==> config.mk <==
export PLATFORM = asap7
export DESIGN_NAME = lp_escape_rx
export DESIGN_NICKNAME = d
export VERILOG_FILES = /design/src/rtl/lp_escape_rx.sv
export SDC_FILE = /design/constraint.sdc
export NUM_CORES = 1
export LEC_CHECK = 0
export BUFFER_PORTS_ARGS = -buffer_cell BUFx2_ASAP7_75t_R
export CAP_MARGIN = 20
export CORE_AREA = 1 1 10.4 10.6
export CORNER = BC
export CTS_BUF_LIST = BUFx2_ASAP7_75t_R
export DETAILED_ROUTE_END_ITERATION = 8
export DIE_AREA = 0 0 11.4 11.6
export HOLD_SLACK_MARGIN = 15.0
export PLACE_DENSITY_LB_ADDON = 0.05
export SYNTH_ARGS = -nofsm -noshare
export SYNTH_HDL_FRONTEND = slang
export SYNTH_SLANG_ARGS = --single-unit
==> constraint.sdc <==
# times in ps, capacitances in fF
create_clock -name i_clk -period 590 [get_ports i_clk]
set_input_delay 88.5 -clock i_clk [delete_from_list [all_inputs] [get_ports i_clk]]
set_output_delay 88.5 -clock i_clk [all_outputs]
set_load 3 [all_outputs]
==> src/rtl/lp_escape_rx.sv <==
// D-PHY LP-mode receiver: synchronizes and deglitches the Dp/Dn pair, then decodes
// stop, HS-request, escape entry, spaced-one-hot commands, LPDT bytes and ULPS.
module lp_escape_rx #(
  parameter int unsigned FILTER_CYC = 4,
  parameter int unsigned STOP_CYC   = 100,
  parameter logic [7:0]  CMD_LPDT   = 8'h87,
  parameter logic [7:0]  CMD_ULPS   = 8'h78,
  parameter logic [7:0]  CMD_TRIG   = 8'h46
) (
  input  logic       i_clk,
  input  logic       i_reset,
  input  logic       i_lp_p,
  input  logic       i_lp_n,
  output logic [1:0] o_lp_state,
  output logic       o_stop,
  output logic       o_hs_req,
  output logic [7:0] o_esc_cmd,
  output logic       o_trigger,
  output logic       o_ulps,
  output logic       o_lpdt_active,
  output logic [7:0] o_data,
  output logic       o_data_valid,
  output logic       o_esc_err
);

  localparam logic [3:0] FILT_N = 4'(FILTER_CYC);
  localparam logic [9:0] STOP_N = 10'(STOP_CYC);
  localparam logic [1:0] LP11 = 2'b11;
  localparam logic [1:0] LP10 = 2'b10;
  localparam logic [1:0] LP01 = 2'b01;
  localparam logic [1:0] LP00 = 2'b00;

  typedef enum logic [3:0] {
    S_WAIT_STOP, S_STOP, S_HS_RQ, S_ESC_RQ, S_ESC_GO, S_ESC_ACK,
    S_ESC_SPACE, S_MARK0, S_MARK1, S_ULPS, S_ULPS_EXIT
  } state_e;

  logic [1:0] sync1_q, sync1_d, sync2_q, sync2_d, vld_q, vld_d;
  logic [1:0] cand_q, cand_d, lp_q, lp_d;
  logic [3:0] flt_cnt_q, flt_cnt_d;
  logic [9:0] stop_cnt_q, stop_cnt_d;
  logic       stop_q, stop_d;
  state_e     state_q, state_d;
  logic [2:0] bit_cnt_q, bit_cnt_d;
  logic [7:0] shift_q, shift_d, esc_cmd_q, esc_cmd_d, data_q, data_d;
  logic       lpdt_q, lpdt_d, trig_q, trig_d, ulps_q, ulps_d;
  logic       hs_req_q, hs_req_d, trigger_q, trigger_d;
  logic       data_valid_q, data_valid_d, esc_err_q, esc_err_d;
  logic       f_chg, commit, commit_bit, do_exit, illegal;
  logic [7:0] byte_nxt;

  // Front end: the filter only runs once both synchronizer stages hold real samples,
  // so stale flop contents after reset can never be accepted as a line state.
  always_comb begin
    // NOTE: every _d signal gets a default before any condition so no path infers a latch.
    sync1_d   = {i_lp_p, i_lp_n};
    sync2_d   = sync1_q;
    vld_d     = {vld_q[0], 1'b1};
    cand_d    = cand_q;
    flt_cnt_d = flt_cnt_q;
    lp_d      = lp_q;
    if (vld_q[1]) begin
      if (sync2_q != cand_q) begin
        cand_d    = sync2_q;
        flt_cnt_d = 4'd1;
      end else if (flt_cnt_q != FILT_N) begin
        flt_cnt_d = flt_cnt_q + 4'd1;
      end
      if (flt_cnt_d == FILT_N) lp_d = sync2_q;
    end

    stop_cnt_d = stop_cnt_q;
    if (lp_q != LP11) stop_cnt_d = '0;
    else if (flt_cnt_q == FILT_N && stop_cnt_q != STOP_N) stop_cnt_d = stop_cnt_q + 10'd1;
    stop_d = (stop_cnt_d >= STOP_N);
  end

  always_comb begin
    state_d      = state_q;
    bit_cnt_d    = bit_cnt_q;
    shift_d      = shift_q;
    esc_cmd_d    = esc_cmd_q;
    data_d       = data_q;
    lpdt_d       = lpdt_q;
    trig_d       = trig_q;
    ulps_d       = ulps_q;
    hs_req_d     = 1'b0;
    trigger_d    = 1'b0;
    data_valid_d = 1'b0;
    esc_err_d    = 1'b0;
    commit       = 1'b0;
    commit_bit   = 1'b0;
    do_exit      = 1'b0;
    illegal      = 1'b0;
    f_chg        = (lp_d != lp_q);

    if (state_q == S_WAIT_STOP) begin
      if (lp_d == LP11) state_d = S_STOP;
    end else if (f_chg) begin
      case (state_q)
        S_STOP: begin
          if (lp_d == LP01) state_d = S_HS_RQ;
          else if (lp_d == LP10) state_d = S_ESC_RQ;
          else illegal = 1'b1;
        end
        S_HS_RQ: begin
          if (lp_d == LP00) begin
            hs_req_d = 1'b1;
            state_d  = S_WAIT_STOP;
          end else if (lp_d == LP11) state_d = S_STOP;
          else illegal = 1'b1;
        end
        S_ESC_RQ: if (lp_d == LP00) state_d = S_ESC_GO; else illegal = 1'b1;
        S_ESC_GO: if (lp_d == LP01) state_d = S_ESC_ACK; else illegal = 1'b1;
        S_ESC_ACK: begin
          if (lp_d == LP00) begin
            state_d   = S_ESC_SPACE;
            bit_cnt_d = '0;
            shift_d   = '0;
            lpdt_d    = 1'b0;
            trig_d    = 1'b0;
          end else illegal = 1'b1;
        end
        S_ESC_SPACE: begin
          if (lp_d == LP10) state_d = S_MARK1;
          else if (lp_d == LP01) state_d = S_MARK0;
          else illegal = 1'b1;
        end
        S_MARK0: if (lp_d == LP00) commit = 1'b1; else illegal = 1'b1;
        S_MARK1: begin
          if (lp_d == LP00) begin
            commit     = 1'b1;
            commit_bit = 1'b1;
          end else if (lp_d == LP11) do_exit = 1'b1;
          else illegal = 1'b1;
        end
        S_ULPS: begin
          if (lp_d == LP10) state_d = S_ULPS_EXIT;
          else if (lp_d == LP11) begin
            state_d = S_STOP;
            ulps_d  = 1'b0;
          end else illegal = 1'b1;
        end
        S_ULPS_EXIT: begin
          if (lp_d == LP11) begin
            state_d = S_STOP;
            ulps_d  = 1'b0;
          end else if (lp_d == LP00) state_d = S_ULPS;
          else illegal = 1'b1;
        end
        default: illegal = 1'b1;
      endcase
    end

    // Bits land LSB-first: after eight shifts the first bit sits in bit 0.
    byte_nxt = {commit_bit, shift_q[7:1]};
    if (commit) begin
      shift_d   = byte_nxt;
      bit_cnt_d = bit_cnt_q + 3'd1;
      state_d   = S_ESC_SPACE;
      if (bit_cnt_q == 3'd7) begin
        if (lpdt_q) begin
          data_d       = byte_nxt;
          data_valid_d = 1'b1;
        end else if (trig_q) begin
          illegal = 1'b1;
        end else begin
          esc_cmd_d = byte_nxt;
          if (byte_nxt == CMD_LPDT) lpdt_d = 1'b1;
          else if (byte_nxt == CMD_ULPS) begin
            ulps_d  = 1'b1;
            state_d = S_ULPS;
          end else if (byte_nxt == CMD_TRIG) begin
            trigger_d = 1'b1;
            trig_d    = 1'b1;
          end else illegal = 1'b1;
        end
      end
    end

    if (do_exit) begin
      lpdt_d    = 1'b0;
      trig_d    = 1'b0;
      esc_err_d = (bit_cnt_q != 3'd0);
      state_d   = S_STOP;
    end

    if (illegal) begin
      esc_err_d = 1'b1;
      lpdt_d    = 1'b0;
      trig_d    = 1'b0;
      ulps_d    = 1'b0;
      state_d   = (lp_d == LP11) ? S_STOP : S_WAIT_STOP;
    end
  end

  always_ff @(posedge i_clk) begin
    // NOTE: sequential state uses non-blocking assignments only; reset is sampled on the edge.
    if (i_reset) begin
      sync1_q      <= '0;
      sync2_q      <= '0;
      vld_q        <= '0;
      cand_q       <= LP11;
      flt_cnt_q    <= '0;
      lp_q         <= LP11;
      stop_cnt_q   <= '0;
      stop_q       <= 1'b0;
      state_q      <= S_WAIT_STOP;
      bit_cnt_q    <= '0;
      shift_q      <= '0;
      esc_cmd_q    <= '0;
      data_q       <= '0;
      lpdt_q       <= 1'b0;
      trig_q       <= 1'b0;
      ulps_q       <= 1'b0;
      hs_req_q     <= 1'b0;
      trigger_q    <= 1'b0;
      data_valid_q <= 1'b0;
      esc_err_q    <= 1'b0;
    end else begin
      sync1_q      <= sync1_d;
      sync2_q      <= sync2_d;
      vld_q        <= vld_d;
      cand_q       <= cand_d;
      flt_cnt_q    <= flt_cnt_d;
      lp_q         <= lp_d;
      stop_cnt_q   <= stop_cnt_d;
      stop_q       <= stop_d;
      state_q      <= state_d;
      bit_cnt_q    <= bit_cnt_d;
      shift_q      <= shift_d;
      esc_cmd_q    <= esc_cmd_d;
      data_q       <= data_d;
      lpdt_q       <= lpdt_d;
      trig_q       <= trig_d;
      ulps_q       <= ulps_d;
      hs_req_q     <= hs_req_d;
      trigger_q    <= trigger_d;
      data_valid_q <= data_valid_d;
      esc_err_q    <= esc_err_d;
    end
  end

  assign o_lp_state    = lp_q;
  assign o_stop        = stop_q;
  assign o_hs_req      = hs_req_q;
  assign o_esc_cmd     = esc_cmd_q;
  assign o_trigger     = trigger_q;
  assign o_ulps        = ulps_q;
  assign o_lpdt_active = lpdt_q;
  assign o_data        = data_q;
  assign o_data_valid  = data_valid_q;
  assign o_esc_err     = esc_err_q;

endmodule

==> reports/qor.csv, run 1 <==
metric,value,unit
first-pass GRT wire length,1510,microns
Clock Latency Late Sink,46,ps
htree depth,3,
syn nets,420,
yosys warns,1,
total gr overflow,0,
"worst slack, placed",274,ps
Fin Hold WS,31.2,ps
Layout area overhead,6.74,%
Antenna Cells,0,
final core occ,0.620,
clock sinks,62,
startpoint types,flip-flop,
Crit. End Element,flip-flop,
M2 WL,356,microns
Fillers,496,
share of the yosys chip area belonging to registers,0.353,
Sequential Power Share,0.595,
share of the synthesized area in the top cell type,0.353,
sw frac,0.285,
status,finished clean,
WHS Endpoint,vld_q[1],
Synth area leader,DFFHQNx1,
r2r setup slk,271,ps
Crit Path Class,reg2reg,
routability cong.,0.580,
Worst Setup SP,sync2_q[0],
wire per inst,1.79,microns
Reg area,18.1,sq um
CTS tree,done,
cts hold-fix bufs,0,
Seq cells post-synth,62,
total power,0.274,mW
Resize count post-CTS,0,
Register-to-Register Path Depth,8,
Comb power frac,0.072,
top-count cell post-synth,DFFHQNx1,
Max Freq,3140,MHz
Iter 0 DRT Violations,63,
Fin. Hold Viols,0,
share of layout cells above drive strength 1,0.329,
Final Skew,4.71,ps
async set-or-reset flop fraction in the synthesized netlist,0,
Antenna Nets Post-Route,0,
via count,3618,
post-DR vias/cell,7.12,
Final Max Slew Viols,0,
Slew headroom,0.437,
NetSw,0.0781,mW
vias in the first global route,3324,
min cycle time layout,319,ps
syn_area_per_cell,0.123,sq um
Synth Cell Area,51.3,sq um
Clk network pwr share,0.333,
WL final,907,microns
area of the multi-input gates,29.1,sq um
Final Net Count,437,
setup TNS,0,ps
most used flip-flop cell after synthesis,DFFHQNx1,
Leak,35.9,nW
PD cells,5010,nW/um^2
"Max FO, Critical Path",10,
"Period Utilization, post-route",0.541,
Worst R2R Start,sync2_q[0],
Worst-Margin Slew,180,ps
PortBufs,28,
RSZ-0062 raised after global routing,false,
Pint,0.196,mW
clk root buf,BUFx2,
FF-to-FF End,o_esc_err,
Die Ht,11.6,microns
total die area,132,sq um
Synth top cells by count,"DFFHQNx1, INVx1, NAND2x1",
Mapped Cells,416,
crit path DAT,356,ps
Cell Rows,35,
DRC Markers,0,
boundary pin count,29,
Die Width,11.4,microns
CTS Buf Count,9,
DR WL M4,81,microns
Initial Util,0.581,
pin count of the biggest net entering global routing,39,
Routed M3 length,440,microns
Post CTS Setup Buffer Count,0,
"Reg clk slew, reported paths",26,ps
hold depth,1,
Hold WC Path Type,reg2reg,
ranking of synthesized cells by area,"DFFHQNx1, OA211x2, NAND2x1, AND2x2, INVx1",
# setup viols final,0,
Hold Path Origin,vld_q[0],
VDD IR max,0.00128,V
Pre-Repair DR Iteration Count,4,
CTS max path bufs,2,
Netlist cell types,33,
Max-cap violations,0,
Required @ worst endpoint,627,ps
Setup WS post-layout,271,ps
dpl hpwl,680,microns
core area,88.3,sq um
gr usage total,0.0854,
[critical path, cell delays in order (launching register included)]
cell and delay, ps:
DFFHQNx1 61, XOR2x1 30, OR4x1 36, AO21x1 40, AOI21x1 30, OA21x2 24, AOI221x1 33, OA211x2 45
NOR2x1 7
[worst max path at each step]
stage	endpoint	slack (ps)	cells after the start
2_1_floorplan	state_q[0]	315	10
6_report	o_esc_err	271	8
3_3_place_gp	state_q[0]	280	8
4_1_cts	o_esc_err	274	8
3_5_place_dp	state_q[0]	274	8
5_1_grt	o_esc_err	258	8
[power by group through the flow]
stage	clock network, mW	logic, mW	registers [mW]
4_1_cts	0.0922	0.0195	0.163
3_5_place_dp	0	0.0194	0.170
2_1_floorplan	0	0.0214	0.167
6_report	0.0915	0.0196	0.163
5_1_grt	0.0970	0.0205	0.164
3_3_place_gp	0	0.0193	0.170
[logic make-up (layout without fill, tap and decap cells)]
group                     Yosys count  in the layout  synth area share
xor gates and xnor gates            9              9            0.0287
and+or+nand+nor                   168            168             0.301
AOI/OAI and AO/OA                 103            103             0.237
buffers and inverters              74             96            0.0802
DFF                                62             62             0.353
[per-layer routing]
metal  vias to the layer above  track usage  part of all wire
M1                        1479            -                 -
M6                           0            0                 0
M3                         205        0.168              0.49
M7                           -            0                 0
M5                           0       0.0302             0.030
M2                        1898        0.195              0.39
M4                          36       0.0231             0.089
[cell type report]
| cell class | instances | share of cell area |
|---|---|---|
| multi-input combinational | 280 | 0.531 |
| sequential | 62 | 0.330 |
| inverter | 52 | 0.0416 |
| timing repair buffer | 28 | 0.0373 |
| tap | 70 | 0.0373 |
| clock buffer | 10 | 0.0133 |
| clock inverter | 6 | 0.00879 |
[placed cells by master (no fill, tap or decap)]
cell type  netlist  final
AND2x2          28     28
AND3x1          16     16
AND4x1           9      9
AND4x2           2      2
AND5x1           8      8
AO211x2          3      3
AO21x1          19     19
AO21x2           2      2
AO32x1           2      2
AOI211x1         2      2
AOI21x1          7      7
AOI221x1         2      2
BUFx2           18     38
DFFHQNx1        62     62
INVx1           52     52
INVx2            0      2
INVx3            0      1
INVx4            0      2
INVx6            0      1
NAND2x1         38     38
NAND3x1          1      1
NOR2x1          19     19
OA211x2         31     31
OA21x2          15     15
OA22x2           1      1
OAI21x1         10     10
OAI22x1          9      9
OR2x2           10     10
OR2x4            1      1
OR3x1           24     24
OR4x1            8      8
OR5x1            4      4
XNOR2x2          5      5
XOR2x1           2      2
XOR2x2           2      2
[sequential cells by signal, indices dropped and copies added, names as in the netlist, 3 cells and up]
signal / cells
flt_cnt_q: 4
o_esc_cmd: 8
o_data: 8
state_q: 4
bit_cnt_q: 3
stop_cnt_q: 10
shift_q: 7
[through the flow]
step | area (sq um) | instances
finish | 54.7 | 508
floorplan | 51.3 | 416
CTS | 54.7 | 508
detailed placement | 53.5 | 492
global placement | 53.5 | 492
global route | 54.7 | 508
(Power assumes the default switching activity.)
==> run 2, diff against run 1 <==
CORE_AREA = 1 1 10.7 10.9   (was 1 1 10.4 10.6)
DIE_AREA = 0 0 11.7 11.9   (was 0 0 11.4 11.6)
clock period = 270 ps   (was 590 ps; I/O delays follow)
==> run 2 against run 1 <==
Against the previous run: the run now ends with setup timing unresolved; flip-flop and latch count stayed put; setup slack worse by 270 ps; final area up 8.3%; count of clock-buffer cells in the layout did not move; die area up 5.3%; via count increased by 8.6%; final cell count rose by 10%; critical path depth rose by 1; core utilization is 1.1 points higher; first-iteration DRC count rose by 30%; fmax is 17% higher; sequential share of layout area decreased by 2.5 points; critical path type unchanged.
==> reports/qor.csv, run 2 (synthesis gave the netlist of run 1 again) <==
metric,value,unit
Slew headroom,0.707,
wire per inst,1.77,microns
Fillers,519,
"Most flops, register",stop_cnt_q,
Iter 0 DRT Violations,82,
Routed M3 length,487,microns
DR WL M4,77,microns
Fin. Hold Viols,0,
Die Ht,11.9,microns
CTS max path bufs,2,
Leak,42.1,nW
clk root buf,BUFx2,
"Period Utilization, post-route",1.01,
Cell Rows,36,
CTS Buf Count,9,
Hold WC Path Type,in2reg,
Max-cap violations,0,
clock sinks,62,
Final Max Slew Viols,0,
failing checks,setup timing,
status,finished with violations,
crit path DAT,311,ps
startpoint types,flip-flop,
gr usage total,0.0910,
vias in the first global route,3565,
Die Width,11.7,microns
DRC Markers,0,
pin count of the biggest net entering global routing,31,
dpl hpwl,744,microns
"Reg clk slew, reported paths",24,ps
"most common cell after layout, fill and taps aside",DFFHQNx1,
total die area,139,sq um
CTS tree,done,
Clock Latency Late Sink,47,ps
M2 WL,384,microns
PD cells,10100,nW/um^2
boundary pin count,29,
Worst-Margin Slew,93.8,ps
Final Skew,4.53,ps
Worst R2R Start,sync2_q[1],
share of layout cells above drive strength 1,0.411,
# setup viols final,4,
post-DR vias/cell,7.03,
PortBufs,28,
Layout area overhead,15.6,%
Pre-Repair DR Iteration Count,4,
Antenna Cells,0,
Max Freq,3660,MHz
Register-to-Register Path Depth,9,
r2r setup slk,-3,ps
VDD IR max,0.00338,V
"commonest cells after routing, fill and taps aside","DFFHQNx1, INVx1, BUFx2",
core area,94.0,sq um
routability cong.,0.593,
Hold Path Origin,i_reset,
Inst Count DP,534,
via count,3928,
"Max FO, Critical Path",6,
Setup WS post-layout,-3.35,ps
RSZ-0062 raised after global routing,true,
top sig layer,M5,
Crit Path Class,reg2reg,
total gr overflow,0,
WHS Endpoint,bit_cnt_q[1],
min cycle time layout,273,ps
Initial Util,0.546,
WL final,989,microns
max FFs per register,10,
Crit. End Element,flip-flop,
Required @ worst endpoint,307,ps
Final Net Count,487,
hold depth,3,
final std cells w/o fill,559,
htree depth,3,
"worst slack, placed",-7.68,ps
Antenna Nets Post-Route,0,
FF-to-FF End,state_q[1],
first-pass GRT wire length,1630,microns
==> run 2: cell count changes in the layout (fill, tap and decap cells not counted), sizes merged <==
cell  before  now
BUF       38   88
INV       58   57
==> run 2: per-stage QoR <==
stage	hold WS [ps]	TNS [ps]	instance area, sq um	total power [mW]	utilization
after floorplan	32.8	-0.252	51.3	0.411	-
after global placement	32.9	-10.4	57.3	0.424	0.609
after detailed placement	33.6	-21.8	57.3	0.424	0.609
after CTS	22.7	-2.48	58.9	0.596	0.626
after global routing	22.6	-42.7	59.3	0.611	0.631
final	23.6	-7.20	59.3	0.597	0.631
==> run 2: metal layers <==
metal | track usage | vias to the layer above
M4 | 0.0237 | 45
M1 | - | 1579
M6 | 0 | 0
M5 | 0.0372 | 0
M2 | 0.204 | 2084
M7 | 0 | -
M3 | 0.179 | 220
==> run 2: report_power, final <==
| part | switching (mW) | internal, mW |
|---|---|---|
| registers | 0.00478 | 0.348 |
| clock network | 0.127 | 0.0566 |
| logic | 0.0315 | 0.0292 |
| total | 0.163 | 0.434 |
==> run 2: what timing repair did <==
item / in CTS / in global routing
setup endpoints to repair: 6 / 16
setup buffers: 2 / 3
hold buffers: 5 / 0
endpoints found under the hold margin: 6 / 0
pin swaps: 1 / 5
gates resized for setup: 0 / 6
==> run 2: cell type report <==
type	instances	area, sq um	area share
multi-input cells	280	29.2	0.492
flip-flops and latches	62	18.1	0.306
repair buffers	78	6.52	0.110
inverters	52	2.27	0.0384
well taps	72	2.10	0.0354
clock buffers	10	0.729	0.0123
clock inverters	5	0.335	0.00566
==> run 2: worst max path at each step <==
| stage | from | slack, ps | to |
|---|---|---|---|
| after floorplan | sync2_q[1] | -0.2 | state_q[0] |
| after global placement | sync2_q[1] | -5 | state_q[1] |
| after detailed placement | sync2_q[1] | -8 | state_q[1] |
| after CTS | sync2_q[1] | -2 | state_q[1] |
| after global routing | sync2_q[1] | -9 | state_q[1] |
| final | sync2_q[1] | -3 | state_q[1] |
==> run 2: worst max-delay path, cell delays in order, from the launching register on <==
cell and delay (ps):
DFFHQNx2 49, BUFx3 17, XNOR2x2 25, AND4x1 18, OA211x2 32, AO211x2 19
OA211x2 26, AOI221x1 26, AND4x1 31, AO32x1 19
==> run 3, diff against run 2 <==
CORE_AREA = 1 1 10.4 10.6   (was 1 1 10.7 10.9)
DIE_AREA = 0 0 11.4 11.6   (was 0 0 11.7 11.9)
clock period = 298 ps   (was 270 ps; I/O delays follow)
==> run 3 against run 2 <==
Against the previous run: the run now ends clean; final cell count decreased by 5.5%; first-iteration DRC count is the same; setup slack better by 9.0 ps; sequential power is 9.3% lower; largest cell class unchanged; largest power group unchanged.
==> reports/qor.csv, run 3 (synthesis gave the netlist of run 1 again) <==
metric,value,unit
DRC Markers,0,
"Reg clk slew, reported paths",30,ps
CTS max path bufs,2,
first-pass GRT wire length,1530,microns
Crit Path Class,reg2reg,
PD cells,9880,nW/um^2
Fin Hold WS,21.0,ps
RSZ-0062 raised after global routing,false,
Required @ worst endpoint,345,ps
VDD IR max,0.00290,V
Layout area overhead,10.2,%
Max Freq,3420,MHz
Comb power frac,0.086,
"most common cell after layout, fill and taps aside",DFFHQNx1,
Fin. Hold Viols,0,
Antenna Cells,0,
hold depth,2,
CTS tree,done,
total die area,132,sq um
total gr overflow,0,
Initial Util,0.581,
routability cong.,0.624,
"Most flops, register",stop_cnt_q,
Leak,38.2,nW
Max-cap violations,0,
Setup WS post-layout,5.61,ps
wire per inst,1.75,microns
post-DR vias/cell,7.09,
r2r setup slk,6,ps
Final Net Count,457,
FF-to-FF End,state_q[0],
# setup viols final,0,
share of layout cells above drive strength 1,0.360,
Worst Setup SP,sync2_q[0],
htree depth,3,
CTS Buf Count,9,
"worst slack, placed",5.40,ps
Slew headroom,0.703,
total power,0.558,mW
max FFs per register,10,
Clock Latency Late Sink,49,ps
Sequential Power Share,0.573,
Iter 0 DRT Violations,82,
Hold WC Path Type,in2reg,
Crit. End Element,flip-flop,
"Max FO, Critical Path",11,
final core occ,0.640,
Register-to-Register Path Depth,9,
Final Max Slew Viols,0,
Clk network pwr share,0.341,
min cycle time layout,292,ps
Die Ht,11.6,microns
Die Width,11.4,microns
clk root buf,BUFx2,
boundary pin count,29,
Pre-Repair DR Iteration Count,4,
clock sinks,62,
Antenna Nets Post-Route,0,
"Period Utilization, post-route",0.981,
crit path DAT,339,ps
via count,3743,
Cell Rows,35,
Pint,0.393,mW
worst setup path end,state_q[0],
startpoint types,flip-flop,
Worst R2R Start,sync2_q[0],
vias in the first global route,3357,
dpl hpwl,707,microns
pin count of the biggest net entering global routing,36,
sw frac,0.295,
gr usage total,0.0865,
PortBufs,28,
WL final,926,microns
"commonest cells after routing, fill and taps aside","DFFHQNx1, INVx1, BUFx2",
Worst-Margin Slew,95.0,ps
setup TNS,0,ps
status,finished clean,
Final Skew,5.47,ps
NetSw,0.165,mW
core area,88.3,sq um
-- run 3: timing repair --
item / CTS / global route
setup buffers: 0 / 1
endpoints found under the setup margin: 0 / 5
resized for setup: 0 / 1
endpoints found under the hold margin: 2 / 2
hold buffers: 2 / 2
-- run 3: cell type report --
class                      count  area, sq um
clock buffer                   9        0.656
clock inverter                 7        0.612
fill                         487         31.8
inverter                      52         2.27
multi-input combinational    280         29.1
sequential                    62         18.1
tap                           70         2.04
timing repair buffer          48         3.73
-- run 3: worst max-delay path, cell delays in order, from the launching register on --
cell and delay (ps):
DFFHQNx1 50, BUFx3 22, XNOR2x2 23, AND4x1 27, OA21x2 30, OA211x2 26, OA211x2 19, AOI221x1 28
OA211x2 43, AO21x2 18
-- run 3: routing by layer --
metal	vias up	wire, microns	global-route usage
M7	-	0	0
M6	0	0	0
M5	0	30	0.0283
M4	40	81	0.0242
M3	215	442	0.169
M2	1969	371	0.200
M1	1519	-	-
-- run 3: worst min-delay path by stage --
stage                           from           end  slack [ps]
after floorplan           sync1_q[0]    sync2_q[0]          33
after global placement      vld_q[0]      vld_q[1]          33
after detailed placement  sync1_q[1]    sync2_q[1]          33
after CTS                     i_lp_p    sync1_q[1]          16
after global routing         i_reset  flt_cnt_q[1]          20
final                        i_reset  bit_cnt_q[2]          21
-- run 3: through the flow --
| step | instances | instance area [sq um] |
|---|---|---|
| 4_1_cts | 525 | 56.2 |
| 3_5_place_dp | 507 | 54.8 |
| 6_report | 528 | 56.5 |
| 2_1_floorplan | 416 | 51.3 |
| 3_3_place_gp | 507 | 54.8 |
| 5_1_grt | 528 | 56.5 |
-- run 3: power by group through the flow --
stage,sequential [mW],clock [mW],combinational [mW]
2_1_floorplan,0.330,0,0.0424
6_report,0.320,0.190,0.0482
3_3_place_gp,0.332,0,0.0467
5_1_grt,0.320,0.202,0.0502
3_5_place_dp,0.332,0,0.0470
4_1_cts,0.320,0.193,0.0475
